`config.mk`:
```
export PLATFORM = asap7
export DESIGN_NAME = oc_bank_arbiter_flat
export DESIGN_NICKNAME = d
export VERILOG_FILES = /design/src/rtl/oc_bank_arbiter_pkg.sv /design/src/rtl/oc_bank_arbiter_if.sv /design/src/rtl/oc_bank_arbiter_rr_arbiter.sv /design/src/rtl/oc_bank_arbiter.sv /design/src/flat_wrapper.sv
export SDC_FILE = /design/constraint.sdc
export NUM_CORES = 2
export LEC_CHECK = 0
export ABC_AREA = 1
export BUFFER_PORTS_ARGS = -buffer_cell BUFx4_ASAP7_75t_R
export CAP_MARGIN = 20
export CORE_ASPECT_RATIO = 1.75
export CORE_MARGIN = 1
export CORE_UTILIZATION = 55
export CORNER = WC
export DETAILED_ROUTE_END_ITERATION = 12
export MAX_ROUTING_LAYER = M5
export PLACE_DENSITY = 0.79
export SLEW_MARGIN = 20
export SYNTH_ARGS = -nofsm -noshare
export SYNTH_HDL_FRONTEND = slang
export SYNTH_HIERARCHICAL = 1
export SYNTH_MINIMUM_KEEP_SIZE = 0
export SYNTH_SLANG_ARGS = --single-unit
```
`constraint.sdc`:
```
# times in ps, capacitances in fF
create_clock -name clk -period 2590 [get_ports clk]
set_clock_uncertainty 20 [all_clocks]
set_input_delay 518 -clock clk [delete_from_list [all_inputs] [get_ports clk]]
set_output_delay 518 -clock clk [all_outputs]
set_load 5 [all_outputs]
```
`src/rtl/oc_bank_arbiter_pkg.sv`:
```
// Shared constants, types and the bank-select helper for the operand-collector register read stage.
package oc_pkg;
  localparam int NUM_BANKS     = 4;
  localparam int BANK_SEL_HI   = 4;
  localparam int BANK_SEL_LO   = 3;
  localparam int REGS_PER_BANK = 8;
  localparam int REG_ID_W      = 5;
  localparam int SLOT_ID_W     = 3;
  localparam int BANK_W        = BANK_SEL_HI - BANK_SEL_LO + 1;

  typedef logic [SLOT_ID_W-1:0] slot_id_t;
  typedef logic [REG_ID_W-1:0]  reg_id_t;
  typedef logic [BANK_W-1:0]    bank_id_t;

  function automatic bank_id_t bank_of(input reg_id_t id);
    return id[BANK_SEL_HI:BANK_SEL_LO];
  endfunction
endpackage

```
`src/rtl/oc_bank_arbiter_if.sv`:
```
// Request, writeback and per-bank return buses between the collector units and the bank arbiter.
interface oc_bank_arbiter_if
  import oc_pkg::*;
#(
  parameter int NS     = 8,
  parameter int DATA_W = 32,
  parameter int OCID_W = 3
);
  logic [NS-1:0]             req_vld;
  logic [NS*REG_ID_W-1:0]    req_reg_id;
  logic [NS-1:0]             req_rdy;
  logic                      wb_en;
  logic [REG_ID_W-1:0]       wb_reg_id;
  logic [DATA_W-1:0]         wb_data;
  logic [NUM_BANKS*DATA_W-1:0] bk_data;
  logic [NUM_BANKS-1:0]      bk_vld;
  logic [NUM_BANKS*OCID_W-1:0] bk_ocid;
  logic [NUM_BANKS-1:0]      bk_bz;

  modport master (
    output req_vld, req_reg_id, wb_en, wb_reg_id, wb_data,
    input  req_rdy, bk_data, bk_vld, bk_ocid, bk_bz
  );

  modport slave (
    input  req_vld, req_reg_id, wb_en, wb_reg_id, wb_data,
    output req_rdy, bk_data, bk_vld, bk_ocid, bk_bz
  );
endinterface

```
`src/rtl/oc_bank_arbiter_rr_arbiter.sv`:
```
// NS-wide round-robin picker; the pointer moves past the winner only when the grant is taken.
module oc_rr_arbiter #(
  parameter int NS    = 8,
  parameter int IDX_W = 3
) (
  input  logic             clk,
  input  logic             rst,
  input  logic [NS-1:0]    i_req,
  input  logic             i_en,
  output logic             o_any,
  output logic [IDX_W-1:0] o_idx
);
  logic [IDX_W-1:0] r_ptr;

  always_comb begin
    int j;
    logic [IDX_W-1:0] w_cand;
    j      = 0;
    w_cand = '0;
    o_any  = 1'b0;
    o_idx  = '0;
    for (int i = 0; i < NS; i++) begin
      j = int'(r_ptr) + i;
      if (j >= NS) j = j - NS;
      w_cand = IDX_W'(j);
      if (!o_any && i_req[w_cand]) begin
        o_any = 1'b1;
        o_idx = w_cand;
      end
    end
  end

  always_ff @(posedge clk) begin
    if (rst) begin
      r_ptr <= '0;
    end else if (i_en && o_any) begin
      r_ptr <= (o_idx == IDX_W'(NS - 1)) ? '0 : o_idx + 1'b1;
    end
  end
endmodule

```
`src/rtl/oc_bank_arbiter.sv`:
```
// Banked register file read stage with per-bank round-robin grant and writeback priority.
// Define OC_WB_FORWARD_EN to let a winner reading exactly the written register proceed with wb_data.
module oc_bank_arbiter
  import oc_pkg::*;
#(
  parameter int NUM_OC = 4,
  parameter int DATA_W = 32,
  parameter int OCID_W = 3
) (
  input logic clk,
  input logic rst,
  oc_bank_arbiter_if.slave bus
);
  localparam int NS = 2 * NUM_OC;

  logic [DATA_W-1:0] r_regs [NUM_BANKS*REGS_PER_BANK];
  logic [NS-1:0]     r_pending;
  reg_id_t           r_reg_id [NS];

  logic                  r_bk_vld  [NUM_BANKS];
  logic                  r_bk_bz   [NUM_BANKS];
  logic [OCID_W-1:0]     r_bk_ocid [NUM_BANKS];
  logic [DATA_W-1:0]     r_bk_data [NUM_BANKS];

  logic [NUM_BANKS-1:0]  w_grant;
  logic [OCID_W-1:0]     w_gnt_idx [NUM_BANKS];
  logic [NS-1:0]         w_clr;

  always_ff @(posedge clk) begin
    if (rst) begin
      for (int i = 0; i < NUM_BANKS*REGS_PER_BANK; i++) r_regs[i] <= '0;
    end else if (bus.wb_en) begin
      r_regs[bus.wb_reg_id] <= bus.wb_data;
    end
  end

  always_comb begin
    w_clr = '0;
    for (int b = 0; b < NUM_BANKS; b++)
      if (w_grant[b]) w_clr[w_gnt_idx[b]] = 1'b1;
  end

  // A slot is never set and cleared together: set needs ~pending, clear needs pending.
  always_ff @(posedge clk) begin
    if (rst) begin
      r_pending <= '0;
      for (int s = 0; s < NS; s++) r_reg_id[s] <= '0;
    end else begin
      for (int s = 0; s < NS; s++) begin
        if (w_clr[s]) begin
          r_pending[s] <= 1'b0;
        end else if (bus.req_vld[s] && !r_pending[s]) begin
          r_pending[s] <= 1'b1;
          r_reg_id[s]  <= bus.req_reg_id[s*REG_ID_W +: REG_ID_W];
        end
      end
    end
  end

  assign bus.req_rdy = ~r_pending;

  for (genvar gi = 0; gi < NUM_BANKS; gi++) begin : g_bank
    logic [NS-1:0]     w_elig;
    logic              w_any;
    logic [OCID_W-1:0] w_idx;
    logic              w_hit;
    logic              w_fwd;
    logic              w_block;

    for (genvar gj = 0; gj < NS; gj++) begin : g_elig
      assign w_elig[gj] = r_pending[gj] && (bank_of(r_reg_id[gj]) == bank_id_t'(gi));
    end

    assign w_hit = bus.wb_en && (bank_of(bus.wb_reg_id) == bank_id_t'(gi));
`ifdef OC_WB_FORWARD_EN
    assign w_fwd = w_hit && w_any && (r_reg_id[w_idx] == bus.wb_reg_id);
`else
    assign w_fwd = 1'b0;
`endif
    assign w_block       = w_hit && !w_fwd;
    assign w_grant[gi]   = w_any && !w_block;
    assign w_gnt_idx[gi] = w_idx;

    oc_rr_arbiter #(
      .NS    (NS),
      .IDX_W (OCID_W)
    ) u_rr (
      .clk   (clk),
      .rst   (rst),
      .i_req (w_elig),
      .i_en  (!w_block),
      .o_any (w_any),
      .o_idx (w_idx)
    );

    always_ff @(posedge clk) begin
      if (rst) begin
        r_bk_vld[gi]  <= 1'b0;
        r_bk_bz[gi]   <= 1'b0;
        r_bk_ocid[gi] <= '0;
        r_bk_data[gi] <= '0;
      end else begin
        r_bk_vld[gi] <= w_grant[gi];
        r_bk_bz[gi]  <= w_block;
        if (w_grant[gi]) begin
          r_bk_ocid[gi] <= w_idx;
          r_bk_data[gi] <= w_fwd ? bus.wb_data : r_regs[r_reg_id[w_idx]];
        end
      end
    end

    assign bus.bk_vld[gi]                     = r_bk_vld[gi];
    assign bus.bk_bz[gi]                      = r_bk_bz[gi];
    assign bus.bk_ocid[gi*OCID_W +: OCID_W]   = r_bk_ocid[gi];
    assign bus.bk_data[gi*DATA_W +: DATA_W]   = r_bk_data[gi];
  end
endmodule

```
`src/flat_wrapper.sv`:
```
// flat-port wrapper written by rule: the top's interface ports become plain ports
module oc_bank_arbiter_flat import oc_pkg::*;
#(
  parameter int NUM_OC = 4,
  parameter int DATA_W = 32,
  parameter int OCID_W = 3
)
  (clk, rst, bus_req_vld, bus_req_reg_id, bus_wb_en, bus_wb_reg_id, bus_wb_data, bus_req_rdy, bus_bk_data, bus_bk_vld, bus_bk_ocid, bus_bk_bz);
  oc_bank_arbiter_if #(.DATA_W(DATA_W), .OCID_W(OCID_W)) bus_i ();
  input logic clk;
  input logic rst;
  input wire logic [$bits(bus_i.req_vld)-1:0] bus_req_vld;
  input wire logic [$bits(bus_i.req_reg_id)-1:0] bus_req_reg_id;
  input wire logic [$bits(bus_i.wb_en)-1:0] bus_wb_en;
  input wire logic [$bits(bus_i.wb_reg_id)-1:0] bus_wb_reg_id;
  input wire logic [$bits(bus_i.wb_data)-1:0] bus_wb_data;
  output wire logic [$bits(bus_i.req_rdy)-1:0] bus_req_rdy;
  output wire logic [$bits(bus_i.bk_data)-1:0] bus_bk_data;
  output wire logic [$bits(bus_i.bk_vld)-1:0] bus_bk_vld;
  output wire logic [$bits(bus_i.bk_ocid)-1:0] bus_bk_ocid;
  output wire logic [$bits(bus_i.bk_bz)-1:0] bus_bk_bz;
  assign bus_i.req_vld = bus_req_vld;
  assign bus_i.req_reg_id = bus_req_reg_id;
  assign bus_i.wb_en = bus_wb_en;
  assign bus_i.wb_reg_id = bus_wb_reg_id;
  assign bus_i.wb_data = bus_wb_data;
  assign bus_req_rdy = bus_i.req_rdy;
  assign bus_bk_data = bus_i.bk_data;
  assign bus_bk_vld = bus_i.bk_vld;
  assign bus_bk_ocid = bus_i.bk_ocid;
  assign bus_bk_bz = bus_i.bk_bz;
  oc_bank_arbiter #(.NUM_OC(NUM_OC), .DATA_W(DATA_W), .OCID_W(OCID_W)) u_core (.clk(clk), .rst(rst), .bus(bus_i));
endmodule
```
# Word level (Yosys, flattened, before mapping)
# Memory sizes are Yosys's and may differ from the RTL's.
# Index checks and enable logic that the tools add are counted.
# W data, S select, Z words.
[word_totals] register_bits=20 latch_bits=0 mem_bits_rw=1212 mem_bits_ro=0 input_bits=88 output_inout_bits=156 wordCells=604 n_memories=6
[memory_table] memory="u_core.r_regs" words=32 word_bits=32 read_ports=4 rd_clocked_by_memory_dff=0 write_ports=32 line_no="oc_bank_arbiter.sv:16" rtl="logic [DATA_W-1:0] r_regs [NUM_BANKS*REGS_PER_BANK];"
[memory_table] memory="u_core.r_bk_data" words=4 word_bits=32 read_ports=4 rd_clocked_by_memory_dff=0 write_ports=4 line_no="oc_bank_arbiter.sv:23" rtl="logic [DATA_W-1:0] r_bk_data [NUM_BANKS];"
[memory_table] memory="u_core.r_reg_id" words=8 word_bits=5 read_ports=12 rd_clocked_by_memory_dff=0 write_ports=8 line_no="oc_bank_arbiter.sv:18" rtl="reg_id_t r_reg_id [NS];"
[memory_table] memory="u_core.r_bk_ocid" words=4 word_bits=3 read_ports=4 rd_clocked_by_memory_dff=0 write_ports=4 line_no="oc_bank_arbiter.sv:22" rtl="logic [OCID_W-1:0] r_bk_ocid [NUM_BANKS];"
[memory_table] memory="u_core.r_bk_bz" words=4 word_bits=1 read_ports=4 rd_clocked_by_memory_dff=0 write_ports=4 line_no="oc_bank_arbiter.sv:21" rtl="logic r_bk_bz [NUM_BANKS];"
[memory_table] memory="u_core.r_bk_vld" words=4 word_bits=1 read_ports=4 rd_clocked_by_memory_dff=0 write_ports=4 line_no="oc_bank_arbiter.sv:20" rtl="logic r_bk_vld [NUM_BANKS];"
[classes] n_addsub=64 n_mul=0 div=0 magnitude_cmp=72 n_eq_ne=31 n_shift=0 mux=253 n_bitwise=28 n_reduce_logical=138
[ops] operator="$mux W3" n=72
[ops] operator="$mux W32" n=5
[ops] operator="$lt A3 B4 Y1 const B" n=36
[ops] operator="$mux W1" n=127
[ops] operator="$ge A4 B4 Y1 const B" n=28
[ops] operator="$bmux W1 S3" n=32
[ops] operator="$sub A3 B1 Y3 const B" n=32
[ops] operator="$logic_and A1 B1 Y1" n=80
[ops] operator="$add A3 B3 Y4 const B" n=16
[ops] operator="$mux W5" n=9
[ops] operator="$logic_not A1 Y1" n=40
[ops] operator="$eq A2 B2 Y1 const B" n=18
[ops] operator="$add A3 B2 Y4 const B" n=8
[ops] operator="$mux W8" n=4
[ops] operator="$reduce_or A32 Y1" n=1
[ops] operator="$or A1 B1 Y1" n=24
[ops] operator="$or A8 B8 Y8" n=3
[ops] operator="$eq A2 B1 Y1 const B" n=9
[ops] operator="$logic_not A2 Y1" n=9
[ops] operator="$add A3 B1 Y4 const B" n=4
[ops] operator="$ge A3 B4 Y1 const B" n=4
[ops] operator="$reduce_or A2 Y1" n=8
[ops] operator="$add A3 B1 Y3 const B" n=4
[ops] operator="$demux W1 S3" n=4
[ops] operator="other kinds (3)" n=9

# Depth between registers and ports, before layout
# An unclocked memory read counts as a cell.
[logic_depth] ltp_word=42 depth_mapped=32 depth_no_buf=29

# Hierarchy
# The synthesis kept the hierarchy.
[by_module_without_submodules] mod="oc_bank_arbiter" instances=1 cells_per_inst=14330 area_each_um2=1634.316 seq_area_each_um2=355.752
[by_module_without_submodules] mod="oc_rr_arbiter (u_core.g_bank[0].u_rr ...)" instances=3 cells_per_inst=183 area_each_um2=18.794 seq_area_each_um2=0.875
[by_module_without_submodules] mod="oc_rr_arbiter (u_core.g_bank[3].u_rr)" instances=1 cells_per_inst=165 area_each_um2=17.409 seq_area_each_um2=0.875

# Worst setup path after synthesis
# OpenSTA, ideal clock, no wires.
[synth_timing] path_type="reg2reg" startpoint="reg u_core.r_pending[1]" endpoint="mem u_core.r_bk_data[0][11]" setup_ps=30.0 t_arrival_ps=1026.0 required_time_ps=2540.0 setup_slack_ps=1514.0 path_stages_with_launch=30 n_path_buf=4 synth_period_minus_slack_ps=1076.0 cell_sequence="DFFHQNx1 > INVx1 > AND3x1 > NOR2x1 > NOR2x1 > NAND2x1 > NAND2x1 > AND2x2 > NOR2x2 > NAND3x2 > NOR2x2 > NAND2x2 > NOR3x1 > NOR2x1 > INVx1 > INVx2 > BUFx3 > NOR2x1 > OAI21x1 > AOI21x1 > NOR2x2 > BUFx3 > BUFx3 > BUFx3 > NAND2x1 > AOI21x1 > OAI21x1 > AOI21x1 > OAI21x1 > OAI21x1"
[synth_rtl] element="start: declaration" line_no="oc_bank_arbiter.sv:17" rtl="logic [NS-1:0] r_pending;"
[synth_rtl] element="start signal: assignment" line_no="oc_bank_arbiter.sv:46" rtl="r_pending <= '0;"
[synth_rtl] element="start signal: indexed assignment" line_no="oc_bank_arbiter.sv:51" rtl="r_pending[s] <= 1'b0;"
[synth_rtl] element="start signal: indexed assignment" line_no="oc_bank_arbiter.sv:53" rtl="r_pending[s] <= 1'b1;"
[synth_rtl] element="end: declaration" line_no="oc_bank_arbiter.sv:23"

==> insert_results.sql <==
INSERT INTO impl_metrics (metric_group, metric, value, unit) VALUES
('run_status', 'status', 'completed', ''),
('synth', 'ys_seq_area_share', '21.03', '%'),
('clock_network', 'post-cts-setup-buffer-count', '0', ''),
('setup_path', 'critical_path_required', '2684', 'ps'),
('setup_path', 'path_class', 'reg -> reg', ''),
('sta', 'layout_worst_path_cycle_share', '66.08', '%'),
('placed_design', 'gp_congestion', '0.7649', ''),
('clock_network', 'worstSkewPairLatency', '147', 'ps'),
('synth', 'mapped_nets', '15130', ''),
('sta', 'rsz0062_at_grt', 'no', ''),
('placed_design', 'place.detailed.hpwl', '36.64', 'mm'),
('route', 'number_of_nets_with_antenna_violations_after_detailed_routing', '0', ''),
('die', 'die_height', '75.72', 'um'),
('clock_network', 'ctsRootBufferMaster', 'BUFx16f_ASAP7_75t_R', ''),
('cells_and_area', 'layout-drive-gt1-share', '7.481', '%'),
('global_route', 'number_of_global_route_vias_before_repair', '118000', ''),
('clock_network', 'clockBufferDepth', '3', ''),
('sta', 'timing.fmax', '0.5843', 'GHz'),
('route', 'route.layer.m2.wl', '14.18', 'mm'),
('setup_path', 'crit_path_frequent_cell', 'NOR2x1_ASAP7_75t_R', ''),
('route', 'drt-initial-drc-count', '3225', ''),
('route', 'drtPass1Iterations', '6', ''),
('global_route', 'grt_pass1_wl', '79.57', 'mm'),
('setup_path', 'cp-start-kind', 'register', ''),
('setup_path', 'max_stage_delay', '154', 'ps'),
('route', 'drc_errors', '0', ''),
('sta', 'tns', '0', 'ps'),
('die', 'initial_utilization', '55.29', '%'),
('route', 'wl_m4', '10.49', 'mm'),
('route', 'drt_total_wl', '57.56', 'mm'),
('die', 'floorplan.rows', '272', ''),
('global_route', 'global_route.overflow_total', '0', ''),
('clock_network', 'cts_buffers', '70', ''),
('global_route', 'grt_max_degree', '97', ''),
('route', 'wire_per_inst', '4.121', 'um'),
('cells_and_area', 'design.final.nets', '13320', ''),
('setup_path', 'cpMaxStageDelayCell', 'BUFx2_ASAP7_75t_R', ''),
('synth', 'netlist_area', '0.001708', 'mm^2'),
('synth', 'dominantRegCellSynth', 'DFFHQNx1_ASAP7_75t_R', ''),
('synth', 'synthCells', '15040', ''),
('sta', 'slew_viol_final', '0', ''),
('job', 'cap_violations', '0', ''),
('synth', 'synth-warning-count', '37', ''),
('die', 'die_area', '0.003341', 'mm^2'),
('synth', 'yosys_register_bits', '1232', ''),
('route', 'route.vias.total', '139100', ''),
('sta', 'finalSetupViolCount', '0', ''),
('die', 'die_width', '44.13', 'um'),
('clock_network', 'cts.sink_count', '1232', ''),
('sta', 'final_hold_viol_count', '0', ''),
('synth', 'fraction_of_the_mapped_netlist_area_in_compound_gates', '38.35', '%'),
('setup_path', 'critical_path.endpoint_type', 'register', ''),
('placed_design', 'io_buffers', '243', ''),
('die', 'boundary_pins', '244', ''),
('setup_path', 'path_max_fanout', '29', ''),
('route', 'avgViaCountPerCell', '9.960', ''),
('synth', 'synthAdderAreaFrac', '0', '%'),
('clock_network', 'clk_pin_slew', '23', 'ps'),
('synth', 'synthXorXnorAreaFrac', '0.2364', '%'),
('route', 'routed-wl-m3', '29.45', 'mm'),
('sta', 'worst_slew_margin_rel', '8.075', '%'),
('cells_and_area', 'antenna_cells_inserted', '0', ''),
('synth', 'synth_comb_area_leader', 'compound AO/OA/AOI/OAI gates', ''),
('setup_path', 'critical_path_arrival', '1806', 'ps'),
('clock_network', 'cts_resized', '0', ''),
('min_path', 'min_path_type', 'reg -> reg', ''),
('clock_network', 'tritoncts', 'done', ''),
('sta', 'finalCriticalPeriod', '1711', 'ps'),
('cells_and_area', 'most_common_cell_after_layout_fill_and_taps_aside', 'NAND2x1_ASAP7_75t_R', ''),
('clock_network', 'postCtsHoldBufs', '0', ''),
('synth', 'synth_simple_gate_area_share', '25.52', '%'),
('sta', 'worst-slew-pin-transition', '294.2', 'ps'),
('clock_network', 'ctsHtreeMaxLevel', '3', ''),
('die', 'core_area', '0.003089', 'mm^2'),
('cells_and_area', 'synthToLayoutAreaGrowth', '-3.348', '%'),
('synth', 'async_flop_share', '0', '%'),
('global_route', 'grt_util_all_layers', '25.83', '%'),
('synth', 'synth_cell_types', '44', ''),
('cells_and_area', 'layout.cells.most_common_list', 'NAND2x1_ASAP7_75t_R (2405), OAI21x1_ASAP7_75t_R (2016), NOR2x1_ASAP7_75t_R (1407)', ''),
('synth', 'postSynthAreaPerCell', '0.1135', 'um^2');
-- kinds of logic after synthesis --
group / count (synthesis)
compound gates: 5269
simple gates: 4579
xor+xnor: 25
flops: 1232
buf+inv: 3939
-- sequential cells by signal (all words and copies together), names as in the netlist --
name	count
u_core/r_bk_data	128
u_core/r_bk_ocid	12
u_core/r_bk_bz	4
u_core/g_bank.u_rr/r_ptr	12
u_core/r_regs	1024
u_core/r_pending	8
u_core/r_reg_id	40
u_core/r_bk_vld	4
-- layer usage --
layer | GRT usage, % | share of wire [%] | vias to the layer above
M3 | 44.14 | 51 | 15450
M2 | 38.94 | 25 | 75020
M6 | - | 0 | 0
M4 | 6.357 | 18 | 2273
M1 | - | - | 46390
M5 | 6.626 | 6.0 | 0
M7 | - | 0 | -
-- per-stage QoR --
step	utilization, %	cells	setup WS (ps)	cell area (um^2)	hold slack, ps
2_1_floorplan	-	15040	1514	1708	53.89
3_3_place_gp	51.71	13790	955.2	1598	56.68
3_5_place_dp	51.81	13810	948.0	1601	59.29
4_1_cts	53.17	13940	934.8	1643	59.60
5_1_grt	53.44	13970	848.3	1651	61.51
6_report	53.44	13970	878.5	1651	60.70
-- critical path: cells and delay by family (launching register included) --
kind,cells,cell delay (ps)
buf+inv,8,754
flops,1,74
compound gates,3,105
simple gates,18,645
-- area by class of cell --
class                   count  area (um^2)
flip-flops and latches   1232        359.3
inverters                1409        62.66
well taps                 681        19.86
clock inverters            24        3.703
repair buffers            649        72.13
fillers                 15370         1438
clock buffers             100        38.16
multi-input cells        9873         1095
-- synthesized netlist by cell type (50+ instances only) --
| library cell | number | share of area (%) |
|---|---|---|
| AO21x1_ASAP7_75t_R | 50 | 0.26 |
| DFFHQNx1_ASAP7_75t_R | 1232 | 21 |
| NOR3x1_ASAP7_75t_R | 400 | 3.8 |
| OAI21x1_ASAP7_75t_R | 2016 | 14 |
| AOI21x1_ASAP7_75t_R | 1365 | 9.3 |
| BUFx3_ASAP7_75t_R | 274 | 1.4 |
| AOI211x1_ASAP7_75t_R | 706 | 7.2 |
| AND3x1_ASAP7_75t_R | 203 | 1.0 |
| BUFx2_ASAP7_75t_R | 2190 | 9.3 |
| NAND2x1_ASAP7_75t_R | 2407 | 12 |
| INVx1_ASAP7_75t_R | 1383 | 3.5 |
| AO32x1_ASAP7_75t_R | 1030 | 7.0 |
| NOR2x1_ASAP7_75t_R | 1407 | 7.2 |
-- final timing paths --
| path | start | to | slack [ps] | cells past startpoint |
|---|---|---|---|---|
| max | u_core/g_bank[0].u_rr/r_ptr[0] | u_core/r_bk_data[0][27] | 879 | 29 |
| min | u_core/r_reg_id[0][2] | u_core/r_reg_id[0][2] | 61 | 1 |
| max reg2reg | u_core/g_bank[0].u_rr/r_ptr[0] | u_core/r_bk_data[0][27] | 879 | 29 |
| min reg2reg | u_core/r_reg_id[0][2] | u_core/r_reg_id[0][2] | 61 | 1 |
Power is not shown: default switching activity piles up to over one toggle a cycle in this logic, so the estimate is an artifact.
